--- config.mk ---
export PLATFORM = ihp-sg13g2
export DESIGN_NAME = cordic_pipe_param_flat
export DESIGN_NICKNAME = d
export VERILOG_FILES = /design/src/rtl/cordic_pipe_param_if.sv /design/src/rtl/cordic_pipe_param.sv /design/src/flat_wrapper.sv
export SDC_FILE = /design/constraint.sdc
export NUM_CORES = 2
export LEC_CHECK = 0
export ABC_AREA = 1
export BUFFER_PORTS_ARGS = -buffer_cell sg13g2_buf_2
export CORE_AREA = 24 24 507 510
export DETAILED_ROUTE_END_ITERATION = 6
export DIE_AREA = 0 0 531 534
export GPL_ROUTABILITY_DRIVEN = 0
export PLACE_DENSITY_LB_ADDON = 0.25
export SYNTH_ARGS = -nofsm -noshare
export SYNTH_HDL_FRONTEND = slang
export SYNTH_SLANG_ARGS = --single-unit
--- constraint.sdc ---
create_clock -name clk -period 31.6 [get_ports clk]
set_input_delay 1.58 -clock clk [delete_from_list [all_inputs] [get_ports clk]]
set_output_delay 1.58 -clock clk [all_outputs]
set_load 0.05 [all_outputs]
--- src/rtl/cordic_pipe_param_if.sv ---
// Streaming handshake bundle for the parameterised CORDIC pipeline:
// input sample channel plus output result channel.
interface cordic_pipe_param_if #(
    parameter int DATA_W = 16,
    parameter int TAG_W  = 4
);
    logic                     in_valid;
    logic                     in_ready;
    logic                     in_mode;
    logic signed [DATA_W-1:0] x_in;
    logic signed [DATA_W-1:0] y_in;
    logic signed [DATA_W-1:0] z_in;
    logic [TAG_W-1:0]         tag_in;

    logic                     out_valid;
    logic                     out_ready;
    logic signed [DATA_W-1:0] x_out;
    logic signed [DATA_W-1:0] y_out;
    logic signed [DATA_W-1:0] z_out;
    logic                     mode_out;
    logic [TAG_W-1:0]         tag_out;

    modport master (
        output in_valid, in_mode, x_in, y_in, z_in, tag_in, out_ready,
        input  in_ready, out_valid, x_out, y_out, z_out, mode_out, tag_out
    );

    modport slave (
        input  in_valid, in_mode, x_in, y_in, z_in, tag_in, out_ready,
        output in_ready, out_valid, x_out, y_out, z_out, mode_out, tag_out
    );
endinterface

--- src/rtl/cordic_pipe_param.sv ---
// Fully pipelined CORDIC (rotation/vectoring per sample) with global stall,
// DATA_W+2 internal precision and saturating outputs.
module cordic_pipe_param #(
    parameter int NUM_STAGES = 16,
    parameter int DATA_W     = 16,
    parameter int TAG_W      = 4
) (
    input logic                clk,
    input logic                reset,
    cordic_pipe_param_if.slave bus
);
    localparam int IW = DATA_W + 2;
    typedef logic signed [IW-1:0] ival_t;

    localparam ival_t SAT_MAX = ival_t'((64'sd1 <<< (DATA_W - 1)) - 64'sd1);
    localparam ival_t SAT_MIN = ival_t'(-(64'sd1 <<< (DATA_W - 1)));

    // atan(2^-i) scaled to Q2.(DATA_W-2); series evaluated at elaboration time
    function automatic ival_t atan_const(input int i);
        real t;
        real p;
        real s;
        if (i == 0) begin
            s = 0.78539816339744831;
        end else begin
            t = 1.0;
            for (int j = 0; j < i; j++) begin
                t = t / 2.0;
            end
            p = t;
            s = 0.0;
            for (int n = 0; n < 30; n++) begin
                s = s + (((n % 2) == 0) ? p : -p) / real'(2 * n + 1);
                p = p * t * t;
            end
        end
        for (int j = 0; j < DATA_W - 2; j++) begin
            s = s * 2.0;
        end
        return ival_t'($rtoi(s + 0.5));
    endfunction

    function automatic logic signed [DATA_W-1:0] saturate(input ival_t v);
        logic signed [DATA_W-1:0] r;
        if (v > SAT_MAX) begin
            r = SAT_MAX[DATA_W-1:0];
        end else if (v < SAT_MIN) begin
            r = SAT_MIN[DATA_W-1:0];
        end else begin
            r = v[DATA_W-1:0];
        end
        return r;
    endfunction

    logic advance_s;
    logic in_ready_s;
    logic accept_s;

    // Whole pipeline moves together; only a held result blocks it
    assign advance_s  = ~(bus.out_valid & ~bus.out_ready);
    assign in_ready_s = ~reset & advance_s;
    assign accept_s   = bus.in_valid & in_ready_s;
    assign bus.in_ready = in_ready_s;

    for (genvar k = 0; k < NUM_STAGES; k++) begin : g_stage
        localparam bit    LAST   = (k == NUM_STAGES - 1);
        localparam int    RW     = LAST ? DATA_W : IW;
        localparam ival_t ATAN_K = atan_const(k);

        ival_t            cx_s, cy_s, cz_s;
        ival_t            nx_s, ny_s, nz_s;
        logic             cv_s, cm_s, dpos_s;
        logic [TAG_W-1:0] ct_s;

        logic signed [RW-1:0] rx_s, ry_s, rz_s;
        logic signed [RW-1:0] x_r, y_r, z_r;
        logic                 v_r, m_r;
        logic [TAG_W-1:0]     t_r;

        if (k == 0) begin : g_src
            // A non-accepted cycle injects a zeroed bubble
            assign cx_s = accept_s ? ival_t'(bus.x_in) : {IW{1'b0}};
            assign cy_s = accept_s ? ival_t'(bus.y_in) : {IW{1'b0}};
            assign cz_s = accept_s ? ival_t'(bus.z_in) : {IW{1'b0}};
            assign cv_s = accept_s;
            assign cm_s = accept_s ? bus.in_mode : 1'b0;
            assign ct_s = accept_s ? bus.tag_in : {TAG_W{1'b0}};
        end else begin : g_src
            assign cx_s = g_stage[k-1].x_r;
            assign cy_s = g_stage[k-1].y_r;
            assign cz_s = g_stage[k-1].z_r;
            assign cv_s = g_stage[k-1].v_r;
            assign cm_s = g_stage[k-1].m_r;
            assign ct_s = g_stage[k-1].t_r;
        end

        // One CORDIC micro-rotation; direction from z (rotation) or y (vectoring)
        always_comb begin
            dpos_s = cm_s ? cy_s[IW-1] : ~cz_s[IW-1];
            if (dpos_s) begin
                nx_s = cx_s - (cy_s >>> k);
                ny_s = cy_s + (cx_s >>> k);
                nz_s = cz_s - ATAN_K;
            end else begin
                nx_s = cx_s + (cy_s >>> k);
                ny_s = cy_s - (cx_s >>> k);
                nz_s = cz_s + ATAN_K;
            end
        end

        if (LAST) begin : g_out
            assign rx_s = saturate(nx_s);
            assign ry_s = saturate(ny_s);
            assign rz_s = saturate(nz_s);
        end else begin : g_mid
            assign rx_s = nx_s;
            assign ry_s = ny_s;
            assign rz_s = nz_s;
        end

        // Stage register: cleared by reset, loaded only when the pipe advances
        always_ff @(posedge clk or posedge reset) begin
            if (reset) begin
                x_r <= {RW{1'b0}};
                y_r <= {RW{1'b0}};
                z_r <= {RW{1'b0}};
                v_r <= 1'b0;
                m_r <= 1'b0;
                t_r <= {TAG_W{1'b0}};
            end else if (advance_s) begin
                x_r <= rx_s;
                y_r <= ry_s;
                z_r <= rz_s;
                v_r <= cv_s;
                m_r <= cm_s;
                t_r <= ct_s;
            end
        end
    end

    assign bus.out_valid = g_stage[NUM_STAGES-1].v_r;
    assign bus.x_out     = g_stage[NUM_STAGES-1].x_r;
    assign bus.y_out     = g_stage[NUM_STAGES-1].y_r;
    assign bus.z_out     = g_stage[NUM_STAGES-1].z_r;
    assign bus.mode_out  = g_stage[NUM_STAGES-1].m_r;
    assign bus.tag_out   = g_stage[NUM_STAGES-1].t_r;
endmodule

--- src/flat_wrapper.sv ---
// flat-port wrapper written by rule: the top's interface ports become plain ports
module cordic_pipe_param_flat 
#(
    parameter int NUM_STAGES = 16,
    parameter int DATA_W     = 16,
    parameter int TAG_W      = 4
)
  (clk, reset, bus_in_valid, bus_in_mode, bus_x_in, bus_y_in, bus_z_in, bus_tag_in, bus_out_ready, bus_in_ready, bus_out_valid, bus_x_out, bus_y_out, bus_z_out, bus_mode_out, bus_tag_out);
  cordic_pipe_param_if #(.DATA_W(DATA_W), .TAG_W(TAG_W)) bus_i ();
  input logic clk;
  input logic reset;
  input wire logic [$bits(bus_i.in_valid)-1:0] bus_in_valid;
  input wire logic [$bits(bus_i.in_mode)-1:0] bus_in_mode;
  input wire logic [$bits(bus_i.x_in)-1:0] bus_x_in;
  input wire logic [$bits(bus_i.y_in)-1:0] bus_y_in;
  input wire logic [$bits(bus_i.z_in)-1:0] bus_z_in;
  input wire logic [$bits(bus_i.tag_in)-1:0] bus_tag_in;
  input wire logic [$bits(bus_i.out_ready)-1:0] bus_out_ready;
  output wire logic [$bits(bus_i.in_ready)-1:0] bus_in_ready;
  output wire logic [$bits(bus_i.out_valid)-1:0] bus_out_valid;
  output wire logic [$bits(bus_i.x_out)-1:0] bus_x_out;
  output wire logic [$bits(bus_i.y_out)-1:0] bus_y_out;
  output wire logic [$bits(bus_i.z_out)-1:0] bus_z_out;
  output wire logic [$bits(bus_i.mode_out)-1:0] bus_mode_out;
  output wire logic [$bits(bus_i.tag_out)-1:0] bus_tag_out;
  assign bus_i.in_valid = bus_in_valid;
  assign bus_i.in_mode = bus_in_mode;
  assign bus_i.x_in = bus_x_in;
  assign bus_i.y_in = bus_y_in;
  assign bus_i.z_in = bus_z_in;
  assign bus_i.tag_in = bus_tag_in;
  assign bus_i.out_ready = bus_out_ready;
  assign bus_in_ready = bus_i.in_ready;
  assign bus_out_valid = bus_i.out_valid;
  assign bus_x_out = bus_i.x_out;
  assign bus_y_out = bus_i.y_out;
  assign bus_z_out = bus_i.z_out;
  assign bus_mode_out = bus_i.mode_out;
  assign bus_tag_out = bus_i.tag_out;
  cordic_pipe_param #(.NUM_STAGES(NUM_STAGES), .DATA_W(DATA_W), .TAG_W(TAG_W)) u_core (.clk(clk), .reset(reset), .bus(bus_i));
endmodule
# Yosys cells after proc, flatten, opt, wreduce, memory -nomap -nowiden
# Cells that the tools add are included.
# word_totals
regBits	954
input_bits	57
output_inout_bits	55
word_cells	291
# classes
addsub	93
order_cmp	6
muxes	74
n_bitwise	22
# ops
op	n
$mux W18	50
$mux W16	6
$gt A18 B16 Y1 const B	3
$lt A18 B16 Y1 const B	3
$add A18 B10 Y18	2
$add A18 B11 Y18	2
$add A18 B11 Y18 const B	2
$add A18 B12 Y18	2
$add A18 B13 Y18	2
$add A18 B14 Y18	2
$add A18 B15 Y18	2
$add A18 B16 Y18	2
$add A18 B17 Y18	2
$add A18 B3 Y18	2
$add A18 B4 Y18	2
$add A18 B5 Y18	2
$add A18 B6 Y18	2
$add A18 B7 Y18	2
$add A18 B8 Y18	2
$add A18 B9 Y18	2
$sub A18 B10 Y18	2
$sub A18 B11 Y18	2
$sub A18 B11 Y18 const B	2
$sub A18 B12 Y18	2
other kinds (44)	93

# Depth between registers and ports, before layout
# depth
depth_word	9
ltp_mapped	40
mapped_depth_nobuf	36

# Worst setup path after synthesis
# No wires, ideal clock.
# synth_path
kind	input -> output
startpoint	in bus_out_ready
endpoint	out bus_in_ready
arrival_time_ps	2421
required_ps	30020
path_slack_ps	27599
stages	6
path_buffers	4
cell_sequence	nor2b_2 -> buf_8 -> buf_16 -> buf_1 -> buf_1 -> nor2_1
# synth_via
elab_chain_len	4
# synth_lines
element	line_no	rtl
from (decl)	flat_wrapper.sv:18	input wire logic [$bits(bus_i.out_ready)-1:0] bus_out_ready;
$not A1 Y1	cordic_pipe_param.sv:60	assign advance_s = ~(bus.out_valid & ~bus.out_ready);
$and A1 B1 Y1	cordic_pipe_param.sv:60	
$not A1 Y1	cordic_pipe_param.sv:60	
$and A1 B1 Y1	cordic_pipe_param.sv:61	assign in_ready_s = ~reset & advance_s;
to (decl)	flat_wrapper.sv:19	output wire logic [$bits(bus_i.in_ready)-1:0] bus_in_ready;
# Every way passes these cells.

# Worst setup path in the final report
# layout_path
startpoint	in bus_out_ready
endpoint	reg u_core.g_stage[0].z_r[16]
# layout_via
elab_chain_len	9
# layout_lines
element	line_no	rtl
$not A1 Y1 (*)	cordic_pipe_param.sv:60	
$and A1 B1 Y1 (*)	cordic_pipe_param.sv:60	
branches (longest 7 deep; another with $add A18 B15 Y18)	-	
to (signal assigned)	cordic_pipe_param.sv:126	z_r <= {RW{1'b0}};
to (signal assigned)	cordic_pipe_param.sv:133	z_r <= rz_s;
to (decl)	cordic_pipe_param.sv:76	logic signed [RW-1:0] x_r, y_r, z_r;
# Mark *: on every way between the ends.
# A chain may end at the register's enable or synchronous reset.

==> reports/metrics.yaml <==
clocking:
  cell_at_the_root_of_the_clock_tree: "buf_16"
  clkSlewWorstSetupHoldPaths_ns: 0.02
  post-cts-setup-buffers: 0
  cts.sink_count: 950
  quantity_of_hold_fixing_buffers_added_after_cts: 0
  clock_insertion_delay_at_the_later_pin_of_the_skew_report_ns: 0.42
  post_cts.resized_instances: 0
  tritoncts: "built"
  cts_made_buffers: 168
  max-clock-path-buffers: 4
  h-tree-depth: 5
sta:
  final_min_period_over_clock_period_pct: 13.3
  finalCriticalPeriod_ns: 4.21
  timing.slew.headroom_pct: 72.4
  hold_viol: 0
  rsz_0062_raised_after_global_routing: "false"
  fanout_violations: 1
  fmaxAchievable_mhz: 238
  tightestPinTransition_ns: 0.692
  setup_viol: 0
  setup_total_negative_slack_ns: 0
  worst_clock_skew_ns: 0.0159
  timing.final.max_slew_violations: 0
synth:
  cell_area_after_synthesis_sq_mm: 0.127
  synth-seq-area-share_pct: 36.6
  syn_avg_cell_area_sq_um: 12.9
  netlist.area_leader.share_pct: 36.6
  ys.warnings.count: 1
  synth_top_area_cell: "dfrbpq_1"
  synth_ff_type: "dfrbpq_1"
  post_syn_nets: 9920
  synth.top_cells.by_area: "dfrbpq_1, xnor2_1, nand2_1, nor2_1, a21oi_1"
  synth-seq-cells: 950
  synth.distinct_cells: 39
  syn-instance-count: 9863
floorplan:
  well_tap_count: 0
  placement_rows: 127
  die_y_microns: 534
  die-area_sq_mm: 0.284
  fp.coreArea_sq_mm: 0.232
  io_pins: 112
  chipWidth_microns: 531
  start_util_pct: 54.9
hold_path:
  min_path_type: "reg -> reg"
route:
  drt-initial-drc-count: 2865
  drt_pass1_iterations: 5
  dr_wl_metal3_microns: 104000
  totalWireLength_microns: 232000
  detailroute.via_count: 60400
  metal4_wirelength_microns: 6520
  wirelength_metal2_microns: 122000
  wl_per_cell_microns: 23.1
  route.detailed.vias_per_inst: 6.00
  antenna_violation_net_count_after_detailed_routing: 0
  drc: 0
worst_setup_path:
  required_ns: 31.88
  cp-end-kind: "flop"
  crit_type: "in -> reg"
  critPathArrivalTime_ns: 4.48
  crit_path_max_fanout: 8
  setup.worst_path.end: "u_core.g_stage[0].z_r[16]"
  critical_path.startpoint_type: "input pin"
  regToRegStartpoint: "u_core.g_stage[14].y_r[15]"
  reg2reg_to: "u_core.bus.x_out[9]"
  worst-r2r-cell-count: 30
  timing.reg2reg.setup_slack_ns: 27.69
  cp-startpoint: "bus_out_ready"
placement:
  place_inst: 9893
  port_buffers: 111
  dp_hpwl_microns: 188000
finish:
  filler_cell_count: 12900
  diodes: 0
  number_of_nets_in_the_layout: 10100
  fraction_of_final_layout_cells_sized_beyond_drive_strength_1_pct: 7.02
  post_layout_nonfiller_instances: 10100
  layout-area-overhead-vs-synth_pct: 4.33
global_route:
  via_count_of_the_first_global_routing_pass: 59800
  gr-total-overflow: 0
  grt_start_max_net_pins: 17
  grt_first_pass_wirelength_microns: 372000
  antenna_found_initial: 0
  grt_util_all_layers_pct: 10.3
outcome:
  status: "finished with violations"
  failing_checks: "max-fanout violations"
run:
  maxCapViolCount: 0
[worst min-delay path by stage]
stage | start | endpoint | slack, ns | cells past startpoint
3_3_place_gp | u_core.g_stage[12].z_r[1] | u_core.g_stage[13].z_r[1] | 0.27 | 1
3_5_place_dp | u_core.g_stage[13].z_r[0] | u_core.g_stage[14].z_r[0] | 0.27 | 1
4_1_cts | u_core.g_stage[13].z_r[0] | u_core.g_stage[14].z_r[0] | 0.28 | 1
6_report | u_core.g_stage[13].z_r[0] | u_core.g_stage[14].z_r[0] | 0.28 | 1
2_1_floorplan | u_core.g_stage[13].z_r[0] | u_core.g_stage[14].z_r[0] | 0.26 | 1
5_1_grt | u_core.g_stage[13].z_r[0] | u_core.g_stage[14].z_r[0] | 0.29 | 1
[cells in the final DEF (no fill, tap or decap), types with 5 or more instances in the layout]
master / instances
a21o_1: 50
a21oi_1: 799
a21oi_2: 46
a221oi_1: 5
a22oi_1: 104
and2_1: 77
and3_1: 6
buf_1: 591
buf_16: 177
buf_2: 111
dfrbpq_1: 950
inv_1: 1132
inv_2: 73
inv_4: 15
inv_8: 8
mux2_1: 95
nand2_1: 1440
nand2_2: 198
nand2b_1: 274
nand2b_2: 16
nand3_1: 503
nand3b_1: 79
nand4_1: 41
nor2_1: 1327
nor2_2: 49
nor2b_1: 122
nor2b_2: 7
nor3_1: 77
nor4_1: 9
o21ai_1: 773
or2_1: 27
xnor2_1: 739
xor2_1: 144
[state kept, by name, summed over array words and instances, names as in the netlist, 14 cells and up]
name / count
u_core.g_stage.x_r: 250
u_core.g_stage.z_r: 251
u_core.g_stage.cz_s: 18
u_core.bus.y_out: 16
u_core.bus.z_out: 16
u_core.g_stage.cy_s: 18
u_core.g_stage.y_r: 251
u_core.g_stage.m_r: 14
u_core.g_stage.t_r: 56
u_core.bus.x_out: 16
u_core.g_stage.cx_s: 18
u_core.g_stage.v_r: 14
[kinds of logic after synthesis]
family                    after synthesis  synth area share (%)
xor gates and xnor gates              883                  10.1
DFF                                   950                  36.6
buffers and inverters                1901                  11.7
and+or+nand+nor                      4257                  27.2
muxes                                  95                  1.35
AOI/OAI and AO/OA                    1777                  13.2
[final cells by class]
type / count / area, sq um / share of cell area [%]
Inverter: 1229 / 7060 / 5.32
Multi-Input combinational cell: 7012 / 65900 / 49.6
Clock inverter: 1 / 7.26 / 0.00546
Clock buffer: 177 / 8030 / 6.04
Timing Repair Buffer: 702 / 5300 / 3.99
Sequential cell: 950 / 46500 / 35.0
[synth_stat cells, types with 8 or more instances]
library cell     n
nand2_1       1440
nor2_1        1327
inv_1         1132
dfrbpq_1       950
a21oi_1        799
o21ai_1        773
xnor2_1        739
nand3_1        503
buf_1          435
nand2b_1       274
nand2_2        198
xor2_1         144
nor2b_1        122
a22oi_1        104
mux2_1          95
nand3b_1        79
and2_1          77
buf_8           77
nor3_1          77
inv_2           72
buf_2           67
buf_4           64
a21o_1          50
nor2_2          49
a21oi_2         46
nand4_1         41
buf_16          29
or2_1           27
nand2b_2        16
inv_4           15
nor4_1           9
inv_8            8
[through the flow]
stage	cell area (sq um)	hold WS, ns	utilization (%)	setup WS, ns
2_1_floorplan	127000	0.258	-	13.91
3_3_place_gp	125000	0.267	53.8	27.16
3_5_place_dp	125000	0.274	53.8	27.07
4_1_cts	133000	0.277	57.3	27.56
5_1_grt	133000	0.290	57.3	27.19
6_report	133000	0.276	57.3	27.39
[routing by layer]
metal | track usage (%) | vias up | part of all wire, %
Metal5 | 0 | - | 0.030
Metal4 | 0.102 | 9 | 2.8
Metal3 | 17.1 | 1085 | 45
Metal2 | 24.9 | 27200 | 53
Metal1 | - | 32100 | -
[critical path, stage by stage]
cell     delay (ns)
buf_2          0.06
nor2b_2        0.07
nor3_2         0.34
buf_1          0.22
buf_1          0.16
buf_1          0.15
buf_1          0.17
buf_1          0.18
buf_1          0.18
a21oi_1        0.12
nor2_1         0.10
nand2_1        0.09
o21ai_1        0.12
nor2b_1        0.17
o21ai_1        0.07
nand2_1        0.06
inv_1          0.05
a21o_1         0.12
nor2b_1        0.08
a21oi_1        0.11
a22oi_1        0.12
nor2_1         0.06
inv_1          0.05
a22oi_1        0.05
Power is not shown: default switching activity piles up to over one toggle a cycle in this logic, so the estimate is an artifact.
